This design was run with a modified .lib file in place of the original IHP SG13G2 PDK's. Gate delays, capacitances and power were changed (see the excerpt below), so these are not the results of the original IHP SG13G2. The PDK's .lef, .gds and wire RC files are unchanged.

## config.mk

```make
export PLATFORM = ihp-sg13g2
export DESIGN_NAME = uart_rx_flat
export DESIGN_NICKNAME = d
export VERILOG_FILES = /design/src/rtl/uart_pkg.sv /design/src/rtl/uart_rx_if.sv /design/src/rtl/uart_rx_sync_2ff.sv /design/src/rtl/uart_rx.sv /design/src/flat_wrapper.sv
export SDC_FILE = /design/constraint.sdc
export NUM_CORES = 1
export LEC_CHECK = 0
export BUFFER_PORTS_ARGS = -buffer_cell sg13g2_buf_2
export CELL_PAD_IN_SITES_DETAIL_PLACEMENT = 1
export CELL_PAD_IN_SITES_GLOBAL_PLACEMENT = 2
export CORE_ASPECT_RATIO = 1.5
export CORE_MARGIN = 30
export CORE_UTILIZATION = 40
export CTS_CLUSTER_DIAMETER = 50
export DETAILED_ROUTE_END_ITERATION = 6
export GPL_TIMING_DRIVEN = 0
export LIB_FILES = /design/modified/sg13g2_stdcell_typ_1p20V_25C.lib
export PLACE_DENSITY_LB_ADDON = 0.2
export SYNTH_ARGS = -nofsm -noshare
export SYNTH_HDL_FRONTEND = slang
export SYNTH_HIERARCHICAL = 1
export SYNTH_SLANG_ARGS = --single-unit
```

## constraint.sdc

```tcl
create_clock -name clk -period 4.6 [get_ports clk]
set_input_delay 0.23 -clock clk [delete_from_list [all_inputs] [get_ports clk]]
set_output_delay 0.23 -clock clk [all_outputs]
set_load 0.02 [all_outputs]
```

## src/rtl/uart_pkg.sv

```systemverilog
// Shared UART definitions: receiver state encoding and default frame timing,
// common to the receive and transmit paths.
package uart_pkg;

  localparam int CLKS_PER_BIT_DEF = 87;
  localparam int DATA_BITS_DEF    = 8;

  typedef enum logic [2:0] {
    IDLE,
    START,
    DATA,
    STOP,
    BREAK
  } rx_state_t;

endpackage

```

## src/rtl/uart_rx_if.sv

```systemverilog
// Received-byte handshake: one-entry valid/ready buffer from receiver to consumer.
interface uart_rx_if #(
  parameter int DATA_BITS = uart_pkg::DATA_BITS_DEF
);

  logic [DATA_BITS-1:0] rx_data;
  logic                 rx_valid;
  logic                 rx_ready;

  modport master (output rx_data, output rx_valid, input rx_ready);
  modport slave  (input rx_data, input rx_valid, output rx_ready);

endinterface

```

## src/rtl/uart_rx_sync_2ff.sv

```systemverilog
// Generic two-flop synchronizer for asynchronous pad inputs.
module sync_2ff #(
  parameter int   WIDTH   = 1,
  parameter logic RST_VAL = 1'b1
) (
  input  logic             clk,
  input  logic             rst_n,
  input  logic [WIDTH-1:0] i_d,
  output logic [WIDTH-1:0] o_q
);

  logic [WIDTH-1:0] r_meta;
  logic [WIDTH-1:0] r_sync;

  always_ff @(posedge clk or negedge rst_n) begin
    if (!rst_n) begin
      r_meta <= {WIDTH{RST_VAL}};
      r_sync <= {WIDTH{RST_VAL}};
    end else begin
      r_meta <= i_d;
      r_sync <= r_meta;
    end
  end

  assign o_q = r_sync;

endmodule

```

## src/rtl/uart_rx.sv

```systemverilog
// 8N1 UART receiver: mid-bit sampling FSM feeding a one-entry valid/ready
// output buffer, with framing-error and overrun pulses.
module uart_rx
  import uart_pkg::*;
#(
  parameter int CLKS_PER_BIT = CLKS_PER_BIT_DEF,
  parameter int DATA_BITS    = DATA_BITS_DEF
) (
  input  logic       clk,
  input  logic       rst_n,
  input  logic       rx_i,
  uart_rx_if.master  rx_bus,
  output logic       frame_err,
  output logic       overrun,
  output logic       busy
);

  localparam int CNT_W = $clog2(CLKS_PER_BIT);
  localparam int IDX_W = $clog2(DATA_BITS) + 1;
  localparam logic [CNT_W-1:0] HALF_LOAD = CNT_W'(CLKS_PER_BIT / 2 - 1);
  localparam logic [CNT_W-1:0] FULL_LOAD = CNT_W'(CLKS_PER_BIT - 1);
  localparam logic [IDX_W-1:0] LAST_IDX  = IDX_W'(DATA_BITS - 1);

  rx_state_t            r_state;
  logic [CNT_W-1:0]     r_cnt;
  logic [IDX_W-1:0]     r_idx;
  logic [DATA_BITS-1:0] r_shift;
  logic [DATA_BITS-1:0] r_data;
  logic                 r_valid;
  logic                 r_frame_err;
  logic                 r_overrun;

  logic w_rx_s;
  logic w_tick;
  logic w_stop_ok;
  logic w_stop_bad;
  logic w_can_load;

  sync_2ff #(.WIDTH(1), .RST_VAL(1'b1)) u_sync (
    .clk   (clk),
    .rst_n (rst_n),
    .i_d   (rx_i),
    .o_q   (w_rx_s)
  );

  assign w_tick     = (r_cnt == '0);
  assign w_stop_ok  = (r_state == STOP) && w_tick && w_rx_s;
  assign w_stop_bad = (r_state == STOP) && w_tick && !w_rx_s;
  assign w_can_load = !r_valid || rx_bus.rx_ready;

  always_ff @(posedge clk or negedge rst_n) begin
    if (!rst_n) begin
      r_state <= IDLE;
      r_cnt   <= '0;
      r_idx   <= '0;
      r_shift <= '0;
    end else begin
      case (r_state)
        IDLE: begin
          if (!w_rx_s) begin
            r_state <= START;
            r_cnt   <= HALF_LOAD;
          end
        end
        START: begin
          if (!w_tick) begin
            r_cnt <= r_cnt - 1'b1;
          end else if (!w_rx_s) begin
            r_state <= DATA;
            r_cnt   <= FULL_LOAD;
            r_idx   <= '0;
          end else begin
            r_state <= IDLE;
          end
        end
        DATA: begin
          if (!w_tick) begin
            r_cnt <= r_cnt - 1'b1;
          end else begin
            // Shifting in at the MSB leaves bit 0 holding the first data bit.
            r_shift <= {w_rx_s, r_shift[DATA_BITS-1:1]};
            r_cnt   <= FULL_LOAD;
            r_idx   <= r_idx + 1'b1;
            if (r_idx == LAST_IDX) r_state <= STOP;
          end
        end
        STOP: begin
          if (!w_tick)     r_cnt   <= r_cnt - 1'b1;
          else if (w_rx_s) r_state <= IDLE;
          else             r_state <= BREAK;
        end
        BREAK: begin
          if (w_rx_s) r_state <= IDLE;
        end
        default: r_state <= IDLE;
      endcase
    end
  end

  // Delivery and accept in the same cycle reload the buffer, so valid stays high.
  always_ff @(posedge clk or negedge rst_n) begin
    if (!rst_n) begin
      r_data      <= '0;
      r_valid     <= 1'b0;
      r_frame_err <= 1'b0;
      r_overrun   <= 1'b0;
    end else begin
      if (w_stop_ok && w_can_load) begin
        r_data  <= r_shift;
        r_valid <= 1'b1;
      end else if (r_valid && rx_bus.rx_ready) begin
        r_valid <= 1'b0;
      end
      r_overrun   <= w_stop_ok && !w_can_load;
      r_frame_err <= w_stop_bad;
    end
  end

  assign rx_bus.rx_data  = r_data;
  assign rx_bus.rx_valid = r_valid;
  assign frame_err       = r_frame_err;
  assign overrun         = r_overrun;
  assign busy            = (r_state != IDLE);

endmodule

```

## src/flat_wrapper.sv

```systemverilog
// flat-port wrapper written by rule: the top's interface ports become plain ports
module uart_rx_flat import uart_pkg::*;
#(
  parameter int CLKS_PER_BIT = CLKS_PER_BIT_DEF,
  parameter int DATA_BITS    = DATA_BITS_DEF
)
  (clk, rst_n, rx_i, frame_err, overrun, busy, rx_bus_rx_data, rx_bus_rx_valid, rx_bus_rx_ready);
  uart_rx_if #(.DATA_BITS(DATA_BITS)) rx_bus_i ();
  input  logic clk;
  input  logic rst_n;
  input  logic rx_i;
  output logic frame_err;
  output logic overrun;
  output logic busy;
  output wire logic [$bits(rx_bus_i.rx_data)-1:0] rx_bus_rx_data;
  output wire logic [$bits(rx_bus_i.rx_valid)-1:0] rx_bus_rx_valid;
  input wire logic [$bits(rx_bus_i.rx_ready)-1:0] rx_bus_rx_ready;
  assign rx_bus_rx_data = rx_bus_i.rx_data;
  assign rx_bus_rx_valid = rx_bus_i.rx_valid;
  assign rx_bus_i.rx_ready = rx_bus_rx_ready;
  uart_rx #(.CLKS_PER_BIT(CLKS_PER_BIT), .DATA_BITS(DATA_BITS)) u_core (.clk(clk), .rst_n(rst_n), .rx_i(rx_i), .rx_bus(rx_bus_i), .frame_err(frame_err), .overrun(overrun), .busy(busy));
endmodule
```

## ihp-sg13g2_excerpts/config.mk

```make
# Excerpt of ihp-sg13g2/config.mk
# A value set with ?= is a default, which the design's own settings replace.
export DONT_USE_CELLS += \
sg13g2_lgcp_1 \
sg13g2_sighold \
sg13g2_slgcp_1 \
sg13g2_dfrbp_2
export IO_PLACER_V ?= Metal2
export IO_PLACER_H ?= Metal3
export CORE_MARGIN ?= 17.5
export PLACE_DENSITY ?= 0.65
export MIN_ROUTING_LAYER    ?= Metal2
export MAX_ROUTING_LAYER    ?= Metal5
```

## ihp-sg13g2_excerpts/tech.lef

```lef
# Excerpt of ihp-sg13g2/lef/sg13g2_tech.lef
LAYER Metal1
  TYPE ROUTING ;
  DIRECTION HORIZONTAL ;
  PITCH 0.42 ;
  WIDTH 0.16 ;
END Metal1
LAYER Metal2
  TYPE ROUTING ;
  DIRECTION VERTICAL ;
  PITCH 0.48 ;
  WIDTH 0.20 ;
END Metal2
LAYER Metal3
  TYPE ROUTING ;
  DIRECTION HORIZONTAL ;
  PITCH 0.42 ;
  WIDTH 0.20 ;
END Metal3
LAYER Metal4
  TYPE ROUTING ;
  DIRECTION VERTICAL ;
  PITCH 0.48 ;
  WIDTH 0.20 ;
END Metal4
LAYER Metal5
  TYPE ROUTING ;
  DIRECTION HORIZONTAL ;
  PITCH 0.42 ;
  WIDTH 0.20 ;
END Metal5
# Excerpt of ihp-sg13g2/lef/sg13g2_stdcell.lef
SITE CoreSite
  CLASS CORE ;
  SIZE 0.48 BY 3.78 ;
END CoreSite
```

## ihp-sg13g2_excerpts/setRC.tcl

```tcl
# Excerpt of ihp-sg13g2/setRC.tcl
# Resistance in kohm and capacitance in pF, per um of wire. Final timing uses extracted values instead.
set_layer_rc -layer Metal2 -resistance 2.53519E-03 -capacitance 1.69121E-04
set_layer_rc -layer Metal3 -resistance 1.54329E-03 -capacitance 1.82832E-04
set_layer_rc -layer Metal4 -resistance 6.31424E-04 -capacitance 1.66454E-04
set_layer_rc -layer Metal5 -resistance 6.84051E-04 -capacitance 8.57431E-05
set_wire_rc -signal -resistance 2.07259E-03 -capacitance 1.73072E-04
set_wire_rc -clock -resistance 2.48603E-03 -capacitance 1.44812E-04
```

## ihp-sg13g2_excerpts/modified/cells.lib

```liberty
/* Modified .lib (not the original IHP SG13G2 values) */
/* Excerpt of the modified library that the flow read. It holds, for a selection of cell families,
   the type with the most instances after synthesis of the first run. Some cells of the worst setup
   path after synthesis of the first run are included. Some of that path's arcs have their delay
   table, with only the index points near the path's slews and loads. Where several tables fit an
   arc's edges, the slowest sets its delay; tables that set no delay on this path are left out. The
   other tables are samples, cut to their first index points. Other cells, attributes and tables are
   omitted. */
/* /design/modified/sg13g2_stdcell_typ_1p20V_25C.lib (modified) */
library (sg13g2_stdcell_typ_1p20V_25C) {
  delay_model : table_lookup;
  capacitive_load_unit (1,pf);
  leakage_power_unit : "1pW";
  time_unit : "1ns";
  voltage_unit : "1V";
  input_threshold_pct_fall : 50;
  input_threshold_pct_rise : 50;
  nom_voltage : 1.2;
  output_threshold_pct_fall : 50;
  output_threshold_pct_rise : 50;
  slew_lower_threshold_pct_fall : 20;
  slew_lower_threshold_pct_rise : 20;
  slew_upper_threshold_pct_fall : 80;
  slew_upper_threshold_pct_rise : 80;
  power_lut_template (POWER_7x7ds1) {
    variable_1 : input_transition_time;
    variable_2 : total_output_net_capacitance;
  }
  lu_table_template (TIMING_DELAY_7x7ds1) {
    variable_1 : input_net_transition;
    variable_2 : total_output_net_capacitance;
  }
  power_lut_template (passive_POWER_7x1ds1) {
    variable_1 : input_transition_time;
  }
  cell (sg13g2_a21oi_1) {
    area : 9.072;
    cell_leakage_power : 92.7264;
    pin (Y) {
      direction : "output";
      function : "!((A1*A2)+B1)";
      timing () {
        related_pin : "A1";
        timing_sense : negative_unate;
        timing_type : combinational;
        cell_rise (TIMING_DELAY_7x7ds1) {
          index_1 ("0.0186, 0.0966, 0.174");
          index_2 ("0.001, 0.0234, 0.039");
          values ( \
            "0.045972, 0.175129, 0.263361", \
            "0.0711948, 0.206939, 0.295587", \
            "0.0850019, 0.233683, 0.323459" \
          );
        }
      }
    }
    pin (A1) {
      direction : "input";
      capacitance : 0.00268239;
    }
    pin (A2) {
      direction : "input";
      capacitance : 0.00271405;
    }
    pin (B1) {
      direction : "input";
      capacitance : 0.00256168;
    }
  }
  cell (sg13g2_and2_1) {
    area : 9.072;
    cell_leakage_power : 81.1899;
    pin (X) {
      direction : "output";
      function : "(A*B)";
      timing () {
        related_pin : "A";
        timing_sense : positive_unate;
        timing_type : combinational;
        cell_rise (TIMING_DELAY_7x7ds1) {
          index_1 ("0.0186, 0.0966, 0.174");
          index_2 ("0.001, 0.0234, 0.039");
          values ( \
            "0.0689494, 0.140485, 0.185936", \
            "0.102427, 0.174975, 0.220347", \
            "0.124395, 0.197803, 0.24341" \
          );
        }
      }
    }
    pin (A) {
      direction : "input";
      capacitance : 0.00233916;
    }
    pin (B) {
      direction : "input";
      capacitance : 0.00233323;
    }
  }
  cell (sg13g2_buf_1) {
    area : 7.2576;
    cell_leakage_power : 109.214;
    pin (X) {
      direction : "output";
      function : "A";
    }
    pin (A) {
      direction : "input";
      capacitance : 0.00165227;
    }
  }
  cell (sg13g2_buf_8) {
    area : 23.5872;
    pin (X) {
      direction : "output";
      function : "A";
      timing () {
        related_pin : "A";
        timing_sense : positive_unate;
        timing_type : combinational;
        cell_fall (TIMING_DELAY_7x7ds1) {
          index_1 ("0.0186, 0.0966");
          index_2 ("0.001, 0.1872");
          values ( \
            "0.081953, 0.167159", \
            "0.130257, 0.217036" \
          );
        }
      }
    }
    pin (A) {
      direction : "input";
      capacitance : 0.00625302;
    }
  }
  cell (sg13g2_dfrbpq_1) {
    area : 48.9888;
    cell_leakage_power : 490.095;
    pin (Q) {
      direction : "output";
      function : "IQ";
      timing () {
        related_pin : "CLK";
        timing_sense : non_unate;
        timing_type : rising_edge;
        cell_fall (TIMING_DELAY_7x7ds1) {
          index_1 ("0.0186, 0.0966, 0.174");
          index_2 ("0.001, 0.0234");
          values ( \
            "0.141942, 0.192389", \
            "0.176542, 0.227105", \
            "0.199803, 0.250338" \
          );
        }
      }
    }
    pin (CLK) {
      direction : "input";
      capacitance : 0.00279738;
      internal_power () {
        rise_power (passive_POWER_7x1ds1) {
          index_1 ("0.0186, 0.0966, 0.174");
          values ( \
            "0.00950025, 0.00916803, 0.00919073" \
          );
        }
      }
    }
    pin (D) {
      direction : "input";
      capacitance : 0.00143382;
    }
    pin (RESET_B) {
      direction : "input";
      capacitance : 0.00513753;
    }
    ff (IQ,IQN) {
      clear : "RESET_B'";
      clocked_on : "CLK";
      next_state : "D";
    }
  }
  cell (sg13g2_inv_1) {
    area : 5.4432;
    cell_leakage_power : 40.322;
    pin (Y) {
      direction : "output";
      function : "!(A)";
      timing () {
        related_pin : "A";
        timing_sense : negative_unate;
        timing_type : combinational;
        cell_rise (TIMING_DELAY_7x7ds1) {
          index_1 ("0.0186, 0.0966");
          index_2 ("0.001, 0.0234, 0.039");
          values ( \
            "0.0302301, 0.124798, 0.188361", \
            "0.0585551, 0.187247, 0.253343" \
          );
        }
      }
    }
    pin (A) {
      direction : "input";
      capacitance : 0.00252336;
    }
  }
  cell (sg13g2_mux2_1) {
    area : 18.144;
    cell_leakage_power : 204.461;
    pin (X) {
      direction : "output";
      function : "(!S*A0)+(S*A1)";
      timing () {
        related_pin : "S";
        timing_sense : negative_unate;
        timing_type : combinational;
        when : "(A0 * !A1)";
        cell_fall (TIMING_DELAY_7x7ds1) {
          index_1 ("0.174, 0.3294");
          index_2 ("0.001, 0.0234, 0.039");
          values ( \
            "0.278303, 0.37318, 0.425593", \
            "0.322246, 0.417259, 0.469528" \
          );
        }
      }
      internal_power () {
        related_pin : "S";
        rise_power (POWER_7x7ds1) {
          index_1 ("0.0186, 0.0966, 0.174");
          index_2 ("0.001, 0.0234");
          values ( \
            "0.00517376, 0.0053907", \
            "0.0051217, 0.00532764", \
            "0.00510391, 0.0052695" \
          );
        }
      }
    }
    pin (A0) {
      direction : "input";
      capacitance : 0.00219663;
    }
    pin (A1) {
      direction : "input";
      capacitance : 0.00227884;
    }
    pin (S) {
      direction : "input";
      capacitance : 0.00398974;
    }
  }
  cell (sg13g2_nand2_2) {
    area : 10.8864;
    pin (Y) {
      direction : "output";
      function : "!(A*B)";
      timing () {
        related_pin : "B";
        timing_sense : negative_unate;
        timing_type : combinational;
        cell_fall (TIMING_DELAY_7x7ds1) {
          index_1 ("0.3294, 0.6408");
          index_2 ("0.001, 0.0468");
          values ( \
            "0.11979, 0.347296", \
            "0.149534, 0.458238" \
          );
        }
      }
    }
    pin (A) {
      direction : "input";
      capacitance : 0.00408188;
    }
    pin (B) {
      direction : "input";
      capacitance : 0.00417058;
    }
  }
  cell (sg13g2_nand3_1) {
    area : 9.072;
    cell_leakage_power : 51.439;
    pin (Y) {
      direction : "output";
      function : "!(A*B*C)";
    }
    pin (A) {
      direction : "input";
      capacitance : 0.00210223;
    }
    pin (B) {
      direction : "input";
      capacitance : 0.00219693;
    }
    pin (C) {
      direction : "input";
      capacitance : 0.00217479;
    }
  }
  cell (sg13g2_nor2_1) {
    area : 7.2576;
    cell_leakage_power : 87.8989;
    pin (Y) {
      direction : "output";
      function : "!(A+B)";
    }
    pin (A) {
      direction : "input";
      capacitance : 0.00304068;
    }
    pin (B) {
      direction : "input";
      capacitance : 0.00291906;
    }
  }
  cell (sg13g2_nor2_2) {
    area : 10.8864;
    pin (Y) {
      direction : "output";
      function : "!(A+B)";
      timing () {
        related_pin : "A";
        timing_sense : negative_unate;
        timing_type : combinational;
        cell_rise (TIMING_DELAY_7x7ds1) {
          index_1 ("0.0966, 0.174, 0.3294");
          index_2 ("0.001, 0.0234, 0.039");
          values ( \
            "0.0865648, 0.188919, 0.25261", \
            "0.102935, 0.221807, 0.289214", \
            "0.122325, 0.273907, 0.351435" \
          );
        }
      }
    }
    pin (A) {
      direction : "input";
      capacitance : 0.00580332;
    }
    pin (B) {
      direction : "input";
      capacitance : 0.00560432;
    }
  }
  cell (sg13g2_nor4_2) {
    area : 21.7728;
    pin (Y) {
      direction : "output";
      function : "!(A+B+C+D)";
      timing () {
        related_pin : "A";
        timing_sense : negative_unate;
        timing_type : combinational;
        cell_rise (TIMING_DELAY_7x7ds1) {
          index_1 ("0.0186, 0.0966");
          index_2 ("0.001, 0.0468");
          values ( \
            "0.153462, 0.532837", \
            "0.188591, 0.568726" \
          );
        }
      }
    }
    pin (A) {
      direction : "input";
      capacitance : 0.00575888;
    }
    pin (B) {
      direction : "input";
      capacitance : 0.00571716;
    }
    pin (C) {
      direction : "input";
      capacitance : 0.00567206;
    }
    pin (D) {
      direction : "input";
      capacitance : 0.00553397;
    }
  }
  cell (sg13g2_o21ai_1) {
    area : 9.072;
    cell_leakage_power : 105.111;
    pin (Y) {
      direction : "output";
      function : "!((A1+A2)*B1)";
      timing () {
        related_pin : "A1";
        timing_sense : negative_unate;
        timing_type : combinational;
        cell_rise (TIMING_DELAY_7x7ds1) {
          index_1 ("0.0186, 0.0966");
          index_2 ("0.001, 0.0234, 0.039");
          values ( \
            "0.0842203, 0.28177, 0.41704", \
            "0.120139, 0.3226, 0.458227" \
          );
        }
      }
      internal_power () {
        related_pin : "B1";
        rise_power (POWER_7x7ds1) {
          index_1 ("0.0186, 0.0966, 0.174");
          index_2 ("0.001, 0.0234");
          values ( \
            "0.000880331, 0.00114729", \
            "0.000800608, 0.0010246", \
            "0.000877684, 0.000949406" \
          );
        }
      }
    }
    pin (A1) {
      direction : "input";
      capacitance : 0.00343898;
    }
    pin (A2) {
      direction : "input";
      capacitance : 0.00340741;
    }
    pin (B1) {
      direction : "input";
      capacitance : 0.00327382;
    }
  }
  cell (sg13g2_or3_1) {
    area : 12.7008;
    cell_leakage_power : 64.6192;
    pin (X) {
      direction : "output";
      function : "(A+B+C)";
      timing () {
        related_pin : "A";
        timing_sense : positive_unate;
        timing_type : combinational;
        cell_rise (TIMING_DELAY_7x7ds1) {
          index_1 ("0.0186, 0.0966, 0.174");
          index_2 ("0.001, 0.0234");
          values ( \
            "0.0600375, 0.122943", \
            "0.0980611, 0.161334", \
            "0.123912, 0.1882" \
          );
        }
      }
    }
    pin (A) {
      direction : "input";
      capacitance : 0.00212727;
    }
    pin (B) {
      direction : "input";
      capacitance : 0.00207266;
    }
    pin (C) {
      direction : "input";
      capacitance : 0.00197053;
    }
  }
}
```

# results with the modified .lib
# ---- The excerpt's cells in the synthesized netlist of the first run
# cell n total_area_um2
set synth_cell_usage {}
lappend synth_cell_usage {dfrbpq_1 35 1714.6}
lappend synth_cell_usage {mux2_1 18 326.6}
lappend synth_cell_usage {o21ai_1 16 145.2}
lappend synth_cell_usage {nand3_1 9 81.6}
lappend synth_cell_usage {nor2_1 9 65.3}
lappend synth_cell_usage {a21oi_1 6 54.4}
lappend synth_cell_usage {buf_1 6 43.5}
lappend synth_cell_usage {and2_1 4 36.3}
lappend synth_cell_usage {inv_1 4 21.8}
lappend synth_cell_usage {nor4_2 2 43.5}
lappend synth_cell_usage {buf_8 1 23.6}
lappend synth_cell_usage {or3_1 1 12.7}
lappend synth_cell_usage {nand2_2 1 10.9}
lappend synth_cell_usage {nor2_2 1 10.9}
lappend synth_cell_usage {{other types (16)} 48 480.7}
lappend synth_cell_usage {total 161 3071.7}

# ---- Cell delays on the worst setup path before layout of the first run
# No wires, ideal clock.
dict set report synth_path_start {
  path_kind {register to register}
  launch_clk_at_ns 0.0000
}
# cell arc edges input_slew_ns load_pF cell_delay_ns t_out_ns
set synth_arcs {}
lappend synth_arcs {dfrbpq_1 CLK->Q rise->fall 0.0000 0.0062 0.1453 0.1453}
lappend synth_arcs {buf_8 A->X fall->fall 0.0269 0.0212 0.0964 0.2416}
lappend synth_arcs {nor4_2 A->Y fall->rise 0.0310 0.0256 0.3630 0.6047}
lappend synth_arcs {nand2_2 B->Y rise->fall 0.3762 0.0189 0.2181 0.8228}
lappend synth_arcs {nor2_2 A->Y fall->rise 0.1504 0.0322 0.2492 1.0720}
lappend synth_arcs {mux2_1 S->X rise->fall 0.2261 0.0014 0.2949 1.3669}
dict set report synth_capture {
  arrival_time_ns 1.3669
  required_time_ns 4.4831
  path_slack_ns 3.1162
}

# results with the modified .lib
==> results of run 1 <==
[final cells by class]
class | count | area (sq um)
inverter | 6 | 43.55
sequential | 35 | 1715
multi-input combinational | 109 | 1210
clock buffer | 14 | 203.2
fill | 505 | 4013
timing repair buffer | 28 | 230.4
buffer | 11 | 103.4
[logic make-up (layout without fill, tap and decap cells)]
family | Yosys count | count (layout) | share of synthesized area (%)
AND/OR/NAND/NOR | 64 | 64 | 20.26
flip-flops | 35 | 35 | 55.82
AO/OA/AOI/OAI | 27 | 27 | 8.503
multiplexers | 18 | 18 | 10.63
buffers and inverters | 17 | 59 | 4.785
[synth_stat cells, drive strengths merged]
| cell type | instances |
|---|---|
| dfrbpq | 35 |
| mux2 | 18 |
| o21ai | 16 |
| buf | 11 |
| nand2 | 10 |
| nor2 | 10 |
| nand3 | 9 |
| nor3 | 7 |
| a21oi | 6 |
| inv | 6 |
| nand4 | 6 |
| nand2b | 5 |
| nor4 | 5 |
| and2 | 4 |
| a21o | 2 |
| a22oi | 2 |
| and4 | 2 |
| nor2b | 2 |
| a221oi | 1 |
| and3 | 1 |
| nand3b | 1 |
| or2 | 1 |
| or3 | 1 |
[report_power, final]
| group | switching, mW | internal [mW] | total (mW) |
|---|---|---|---|
| Combinational | 0.0878 | 0.0444 | 0.132 |
| Clock | 0.0689 | 0.0727 | 0.142 |
| Sequential | 0.0153 | 0.395 | 0.410 |
| Total | 0.172 | 0.512 | 0.684 |
[path summary, 6_finish.rpt]
| kind | from | to | slack (ns) | cells past startpoint |
|---|---|---|---|---|
| worst max-delay path | u_core/r_cnt[3] | u_core/rx_bus.rx_data[3] | 2.79 | 6 |
| worst min-delay path | rx_i | u_core/u_sync/r_meta | 0.09 | 2 |
| worst max register to register | u_core/r_cnt[3] | u_core/rx_bus.rx_data[3] | 2.79 | 6 |
| worst min register to register | u_core/u_sync/r_meta | u_core/u_sync/o_q | 0.18 | 0 |
| max in group asynchronous | rst_n | u_core/r_idx[0] | 3.71 | 3 |
| min in group asynchronous | rst_n | u_core/r_state[0] | 0.15 | 1 |
[registers in the layout (all words and copies together), names as in the netlist]
register                flops
u_core/overrun              1
u_core/rx_bus.rx_valid      1
u_core/r_shift              8
u_core/r_state              3
u_core/frame_err            1
u_core/rx_bus.rx_data       8
u_core/u_sync/o_q           1
u_core/r_cnt                7
u_core/u_sync/r_meta        1
u_core/r_idx                4
[layer usage]
metal | GRT usage (%) | up-vias | routed length (um)
Metal3 | 5.709 | 23 | 2516
Metal1 | - | 687 | -
Metal4 | 0 | 0 | 170
Metal2 | 9.936 | 614 | 3093
Metal5 | 0 | - | 0
[per-stage QoR]
step	hold slack (ns)	setup WS (ns)	cells
3_3_place_gp	0.1699	2.725	176
6_report	0.08609	2.793	203
2_1_floorplan	0.1686	3.116	161
5_1_grt	0.04658	2.691	203
4_1_cts	0.06718	2.795	203
3_5_place_dp	0.1720	2.809	189
==> impl_results.md, run 1 <==
* Status: finished clean
* GP Congestion at slightly below 0.5
* Diodes inserted at 0
* Max-fanout violation count at 0
* WP buf/inv at 2
* Hold Path Class: in -> reg
* # Max-Cap Violations at 0
* Fin nets at 204
* H-tree Lvls at 3
* Clk slew on worst S/H paths at about 0.050 ns
* Crit path launch type: register
* Area contributors post-synth: dfrbpq_1, mux2_1, o21ai_1, nand3_1, nand2_1
* Largest stage delay on the critical path at 0.35 ns
* TritonCTS clock tree: built
* Gr usage total at 3.791%
* CTS resizes at 0
* YS warnings at 5
* Syn Inst Count at 161
* DR vias/cell at 6.522
* Setup Buffers After CTS at 0
* Slowest stage cell, crit path: nor2_2
* Slew @ Worst Pin at 0.4765 ns
* First-pass GRT wire length at between 9 and 10 mm
* CP endpoint kind: register
* Die Span Y at 167.3 um
* Post-Syn Nets at 165
* Starting Density at 40.85%
* First-pass iteration count of the detailed router at 4
* Io pins at 16
* Vias in the first global route at 1,415
* Die Width at 131.6 um
* Tmin final at 1.807 ns
* Row cnt at 28
* Critical path class: reg -> reg
* DR vias at ~1,300
* VDD IR-drop max at about 1.3 mV
* Initial antenna violation count at 0
* TritonCTS buffer count at 9
* Post-synthesis sequential area ratio at 55.82%
* Pins Over Slew Limit at 0
* Initial DRC count at 97
* Setup TNS at 0 ns
* Largest net degree at the start of global routing at 9
* HPWL after detailed placement at approximately 4.4 mm
* WL final at 5.780 mm
* Detail Route Antenna Nets at 0
* GRT overflow at 0
* Commonest non-fill, non-tap cell in the layout: dfrbpq_1
* Worst slew margin at 81.00%
* CTS Buffer Depth at 2
* Worst Path Max Fanout at 8
* N_taps at 0
* Skew final at between 0.005 and 0.006 ns
* Leakage at 200.7 nW
* Top cell type's share of synthesized area at 55.82%
* WL/cell at 28.47 um
* # clock sinks at 35
* Die area at 22,010 sq um
* Achievable Freq at 553.4 MHz
* Cell taking the most area after synthesis: dfrbpq_1
* Worst path top cell family by delay: simple AND/OR/NAND/NOR gates
* Pwr Density at 195.2 nW/um^2
* Port bufs at 15
* Root buf cell: buf_4
* Worst-path cell chain: buf_8, nor4_2, buf_1, nand2_2, nor2_2, mux2_1
* Final period util at between 30% and 40%
* Final Setup Violations at 0
* Critical path arrival at 1.98 ns
* Most frequent cells in the layout: dfrbpq_1, buf_2, buf_1, mux2_1, o21ai_1
* RSZ-0062 raised after global routing: no
* DRC viols at 0
* Final Hold Viols at 0
* Layout cell share with drive strength beyond 1 at 20.20%
* Mapped Avg Cell Area at 19.08 sq um
* Utilization after layout at 46.62%
* Synthesized cell area at 3072 sq um
* Design Area, Final at 3505 sq um
* Clk Latency, worst-skew pair at 0.28 ns
* Register bit total from synthesis at 35
* Core ar. at 7519 sq um
* Pwr Total at 0.6842 mW
* Post-DP Area at between 3000 and 4000 sq um
* Synth-to-Final Area Change at 14.12%
* CP required at 4.77 ns
* Synth unique cells at 30
* Hold_buf cts at 0
Note: power is estimated with default switching activity, not from simulation.
==> run 2, diff against run 1 <==
--- a/config.mk
+++ b/config.mk
@@ -10,7 +10,7 @@
 export CELL_PAD_IN_SITES_GLOBAL_PLACEMENT = 2
 export CORE_ASPECT_RATIO = 1.5
 export CORE_MARGIN = 30
-export CORE_UTILIZATION = 40
+export CORE_UTILIZATION = 37
 export CTS_CLUSTER_DIAMETER = 50
 export DETAILED_ROUTE_END_ITERATION = 6
 export GPL_TIMING_DRIVEN = 0
==> constraint.sdc (replaced) <==
create_clock -name clk -period 1.5 [get_ports clk]
set_input_delay 0.075 -clock clk [delete_from_list [all_inputs] [get_ports clk]]
set_output_delay 0.075 -clock clk [all_outputs]
set_load 0.02 [all_outputs]
# results with the modified .lib
==> run 2 against run 1 <==
Compared with the run above: global-route usage rose by 0.14 points; critical path type unchanged; wire length rose by 8.2%; sequential power increased to 3.1 times the previous value; highest routed layer unchanged; sequential cell count stayed put; first-iteration DRC count down 34%; largest cell class unchanged.
==> impl_results.md, run 2 (synthesis gave the netlist of run 1 again) <==
* Initial antenna violation count at 0
* First-pass iteration count of the detailed router at 4
* Crit path launch type: register
* WL final at between 6 and 7 mm
* Commonest non-fill, non-tap cell in the layout: dfrbpq_1
* Diodes inserted at 0
* Setup crit start: u_core/r_cnt[3]
* CP required at approximately 1.7 ns
* Status: finished clean
* Clk slew on worst S/H paths at around 0.060 ns
* Synth-to-Final Area Change at 19.20%
* Layout cell share with drive strength beyond 1 at 22.33%
* Pwr Density at just under 600 nW/um^2
* Root buf cell: buf_4
* Multi-input logic area at between 1000 and 1500 sq um
* Pwr Total at 2.150 mW
* TritonCTS clock tree: built
* TritonCTS buffer count at 9
* Die Width at 134.4 um
* H-tree Lvls at 3
* Port bufs at 15
* Most frequent cells in the layout: dfrbpq_1, buf_1, buf_2, mux2_1, o21ai_1
* Largest stage delay on the critical path at 0.25 ns
* Die Span Y at approximately 170 um
* Reg2Reg Depth at 7
* Setup TNS at 0 ns
* WL/cell at 29.08 um
* Worst path top cell family by delay: simple AND/OR/NAND/NOR gates
* Tmin final at ~1.4 ns
* Die area at between 20,000 and 25,000 sq um
* Slowest stage cell, crit path: mux2_1
* Max-fanout violation count at 0
* HPWL after detailed placement at ~4.6 mm
* Critical path class: reg -> reg
* DR vias/cell at 6.451
* Final Setup Violations at 0
* Leakage at 223.0 nW
* # clock sinks at 35
* Largest net degree at the start of global routing at 9
* Core ar. at 8103 sq um
* Achievable Freq at 709.4 MHz
* Skew final at 0.01001 ns
* Starting Density at 37.91%
* GRT overflow at 0
* CP endpoint kind: register
* Io pins at 16
* VDD IR-drop max at 4.853 mV
* Initial DRC count at 64
* Worst Path Max Fanout at 6
* Critical path arrival at 1.60 ns
* Crit path depth at 7
* Post-Place Cells at 189
* Setup crit end: u_core/r_state[1]
* N_taps at 0
* R2r setup slk at ~0.09 ns
* Worst-path cell chain: buf_8, nor4_2, buf_8, buf_1, nand3_1, mux2_1, and2_1
* Detail Route Antenna Nets at 0
* Utilization after layout at 45.19%
* Hold Path Class: in -> reg
* WP buf/inv at 3
* Number of filler cells placed in the layout at approximately 550
* Post-DP Area at 3302 sq um
* Flip-flop and latch area at around 1700 sq um
* Fin nets at 216
* Slew @ Worst Pin at 0.4412 ns
* Gr usage total at 3.935%
* R2R Path Start: u_core/r_cnt[3]
* CTS Buffer Depth at 2
* Pins Over Slew Limit at 0
* Design Area, Final at 3661 sq um
* Final Hold Viols at 0
* GP Congestion at 0.4802
* Row cnt at 29
* DR vias at between 1,000 and 1,500
* # Max-Cap Violations at 0
* Vias in the first global route at 1,469
* Non-filler cells in the finished layout at 215
* DRC viols at 0
* Worst slew margin at ~82%
* Final period util at 93.98%
* RSZ-0062 raised after global routing: no
* CP most frequent cell: buf_8
* Clk Latency, worst-skew pair at 0.29 ns
* Reg-to-Reg End: u_core/r_state[1]
* First-pass GRT wire length at slightly below 10 mm
## run 2: power by group
| part | internal (mW) | switching, mW |
|---|---|---|
| logic | 0.155 | 0.287 |
| clock network | 0.223 | 0.225 |
| registers | 1.21 | 0.0485 |
| total | 1.59 | 0.560 |
## run 2: worst reg2reg max path: stages, from the launching register on
cell and delay (ns):
dfrbpq_1 0.17, buf_8 0.10, nor4_2 0.23, buf_8 0.17, buf_1 0.13, nand3_1 0.17, mux2_1 0.25, and2_1 0.09
## run 2: worst min path at each step
stage	from	to	cells after the start
4_1_cts	rx_bus_rx_ready	u_core/overrun	3
3_5_place_dp	u_core/u_sync/r_meta	u_core/u_sync/o_q	0
2_1_floorplan	rx_i	u_core/u_sync/r_meta	1
6_report	rx_bus_rx_ready	u_core/overrun	3
3_3_place_gp	u_core/u_sync/r_meta	u_core/u_sync/o_q	0
5_1_grt	rx_bus_rx_ready	u_core/overrun	3
## run 2: repair_timing
item | 4_1_cts | 5_1_grt
setup buffers | 4 | 7
pin swaps | 3 | 5
hold buffers | 1 | 0
resized for setup | 6 | 4
setup endpoints to repair | 22 | 19
hold endpoints to repair | 1 | 0
## run 2: layer usage
metal / GRT usage [%] / vias up / wire [um]
Metal5: 0 / - / 0
Metal4: 0 / 0 / 257
Metal3: 5.669 / 40 / 2537
Metal2: 10.66 / 641 / 3459
Metal1: - / 706 / -
## run 2: area by class of cell
cell class / instances / area share, %
Timing Repair Buffer: 40 / 10.36
Multi-Input combinational cell: 109 / 33.25
Buffer: 11 / 2.825
Clock buffer: 14 / 5.550
Inverter: 6 / 1.189
Sequential cell: 35 / 46.83
## run 2: through the flow
step / hold WS, ns / worst slack [ns]
after global routing: 0.05449 / 0.01578
after global placement: 0.1694 / -0.3765
after floorplan: 0.1255 / 0.01620
after CTS: 0.06527 / 0.01349
after detailed placement: 0.1708 / -0.3112
final: 0.06783 / 0.09029
==> run 3, diff against run 2 <==
--- a/config.mk
+++ b/config.mk
@@ -15,6 +15,7 @@
 export DETAILED_ROUTE_END_ITERATION = 6
 export GPL_TIMING_DRIVEN = 0
 export LIB_FILES = /design/modified/sg13g2_stdcell_typ_1p20V_25C.lib
+export MAX_ROUTING_LAYER = Metal4
 export PLACE_DENSITY_LB_ADDON = 0.2
 export SYNTH_ARGS = -nofsm -noshare
 export SYNTH_HDL_FRONTEND = slang
# results with the modified .lib
==> run 3 against run 2 <==
Compared with the run above: clock skew down 0.0019 ns; register-to-register slack about the same; sequential cell count unchanged; total power about the same; critical path depth unchanged; wire length up 0.62%; global-route usage up 1.5 points; non-clock buffer count unchanged; count of clock-buffer cells in the layout unchanged; setup slack about the same; largest power group unchanged; highest routed layer unchanged.
==> impl_results.md, run 3 (synthesis gave the netlist of run 1 again) <==
* Synth-to-Final Area Change at 19.20%
* Design Area, Final at 3661 sq um
* Largest stage delay on the critical path at 0.25 ns
* Io pins at 16
* # clock sinks at 35
* Setup crit start: u_core/r_cnt[3]
* Net Sw Frac at 26.06%
* Setup TNS at 0 ns
* Die Span Y at 171.6 um
* Achievable Freq at 709.6 MHz
* Int Pwr at 1.589 mW
* Status: finished clean
* Max-fanout violation count at 0
* Worst-path cell chain: buf_8, nor4_2, buf_8, buf_1, nand3_1, mux2_1, and2_1
* Die Width at 134.4 um
* First-pass GRT wire length at 9.828 mm
* N_taps at 0
* Port bufs at 15
* Pins Over Slew Limit at 0
* DR WL Metal3 at roughly 2.6 mm
* WL Metal2 at about 3.5 mm
* Clk slew on worst S/H paths at 0.06 ns
* R2r setup slk at 0.09 ns
* Top routing layer in use: Metal4
* CTS Buffer Depth at 2
* Clk Latency, worst-skew pair at between 0.2 and 0.3 ns
* RSZ-0062 raised after global routing: no
* Row cnt at 29
* VDD IR-drop max at between 4 and 5 mV
* Initial DRC count at 67
* Logic pwr share at 20.6%
* Worst path top cell family by delay: simple AND/OR/NAND/NOR gates
* Layout cell share with drive strength beyond 1 at between 20% and 30%
* Reg-to-Reg End: u_core/r_state[1]
* Final period util at 93.95%
* Root buf cell: buf_4
* Post-DP Area at 3302 sq um
* Diodes inserted at 0
* Final Hold Viols at 0
* Hold WS at 0.07221 ns
* WL final at 6.292 mm
* R2R Path Start: u_core/r_cnt[3]
* DR vias at 1,409
* Most frequent cells in the layout: dfrbpq_1, buf_1, buf_2, mux2_1, o21ai_1
* Metal4 WL at ~210 um
* Die area at 23,060 sq um
* Core ar. at approximately 8000 sq um
* TritonCTS buffer count at 9
* Gr usage total at 5.456%
* Critical path arrival at 1.59 ns
* DR vias/cell at 6.553
* CP required at approximately 1.7 ns
* Initial antenna violation count at 0
* DRC viols at 0
* Crit path depth at 7
* WP buf/inv at 3
* Worst slack, placed at -0.3112 ns
* Switching power at 0.5603 mW
* Crit path launch type: register
* Fin nets at between 200 and 250
* Hold Path Class: in -> reg
* Setup WS post-layout at 0.09071 ns
* Worst slew margin at 81.85%
* Setup crit end: u_core/r_state[1]
* H-tree Lvls at 3
* WL/cell at approximately 30 um
* TritonCTS clock tree: built
* Vias in the first global route at 1,484
* GRT overflow at 0
* Clock share of power at 20.8%
* Leakage at about 220 nW
* Largest net degree at the start of global routing at 9
* Starting Density at 37.91%
* Skew final at 0.008137 ns
* Slew @ Worst Pin at 0.4550 ns
* Detail Route Antenna Nets at 0
* Slowest stage cell, crit path: mux2_1
* Final Setup Violations at 0
* Sequential share of power at 58.6%
* CP endpoint kind: register
* Pwr Density at 587.2 nW/um^2
* Reg2Reg Depth at 7
* Tmin final at 1.409 ns
* Worst Path Max Fanout at 6
* GP Congestion at just under 0.6
* HPWL after detailed placement at 4.637 mm
* Critical path class: reg -> reg
* Commonest non-fill, non-tap cell in the layout: dfrbpq_1
* # Max-Cap Violations at 0
* First-pass iteration count of the detailed router at 4
* CP most frequent cell: buf_8
* Hold Path Depth at 3
==> run 3: cell counts in the layout (fill, tap and decap cells not counted) <==
Identical to the previous run, type by type.
==> run 3: how the worst min path moves through the flow <==
stage | startpoint | end | slack, ns
floorplan | rx_i | u_core/u_sync/r_meta | 0.13
global placement | u_core/u_sync/r_meta | u_core/u_sync/o_q | 0.17
detailed placement | u_core/u_sync/r_meta | u_core/u_sync/o_q | 0.17
CTS | rx_bus_rx_ready | u_core/overrun | 0.07
global route | rx_bus_rx_ready | u_core/overrun | 0.05
finish | rx_bus_rx_ready | u_core/overrun | 0.07
==> run 3: routing by layer <==
metal	global-route usage, %	up-vias
Metal2	10.66	668
Metal1	-	710
Metal4	0	0
Metal5	-	-
Metal3	5.654	31
==> run 3: area by class of cell <==
type | instances | area (sq um)
sequential | 35 | 1715
inverter | 6 | 43.55
clock buffer | 14 | 203.2
timing repair buffer | 40 | 379.2
fill | 554 | 4442
buffer | 11 | 103.4
multi-input combinational | 109 | 1217
==> run 3: what timing repair did <==
item	in CTS	in global routing
hold endpoints to repair	1	0
setup endpoints to repair	22	19
hold buffers	1	0
setup buffers	4	7
gates resized for setup	6	4
pin swaps	3	5
==> run 3: worst min-delay path, cell delays in order <==
cell and delay [ns]:
buf_2 0.07, nand2b_1 0.11, nor2_1 0.07
==> run 3: power groups by stage <==
stage                     logic [mW]  registers (mW)  clock network [mW]
after CTS                      0.423            1.26               0.464
after floorplan                0.278            1.26                   0
after global placement         0.367            1.27                   0
after detailed placement       0.411            1.28                   0
after global routing           0.497            1.27               0.495
final                          0.443            1.26               0.446
==> run 3: per-stage QoR <==
stage	instances	total power, mW	util (%)
after detailed placement	189	1.688	40.75
after global placement	176	1.640	39.59
after floorplan	161	1.542	-
after CTS	208	2.147	44.25
final	215	2.150	45.19
after global routing	215	2.260	45.19
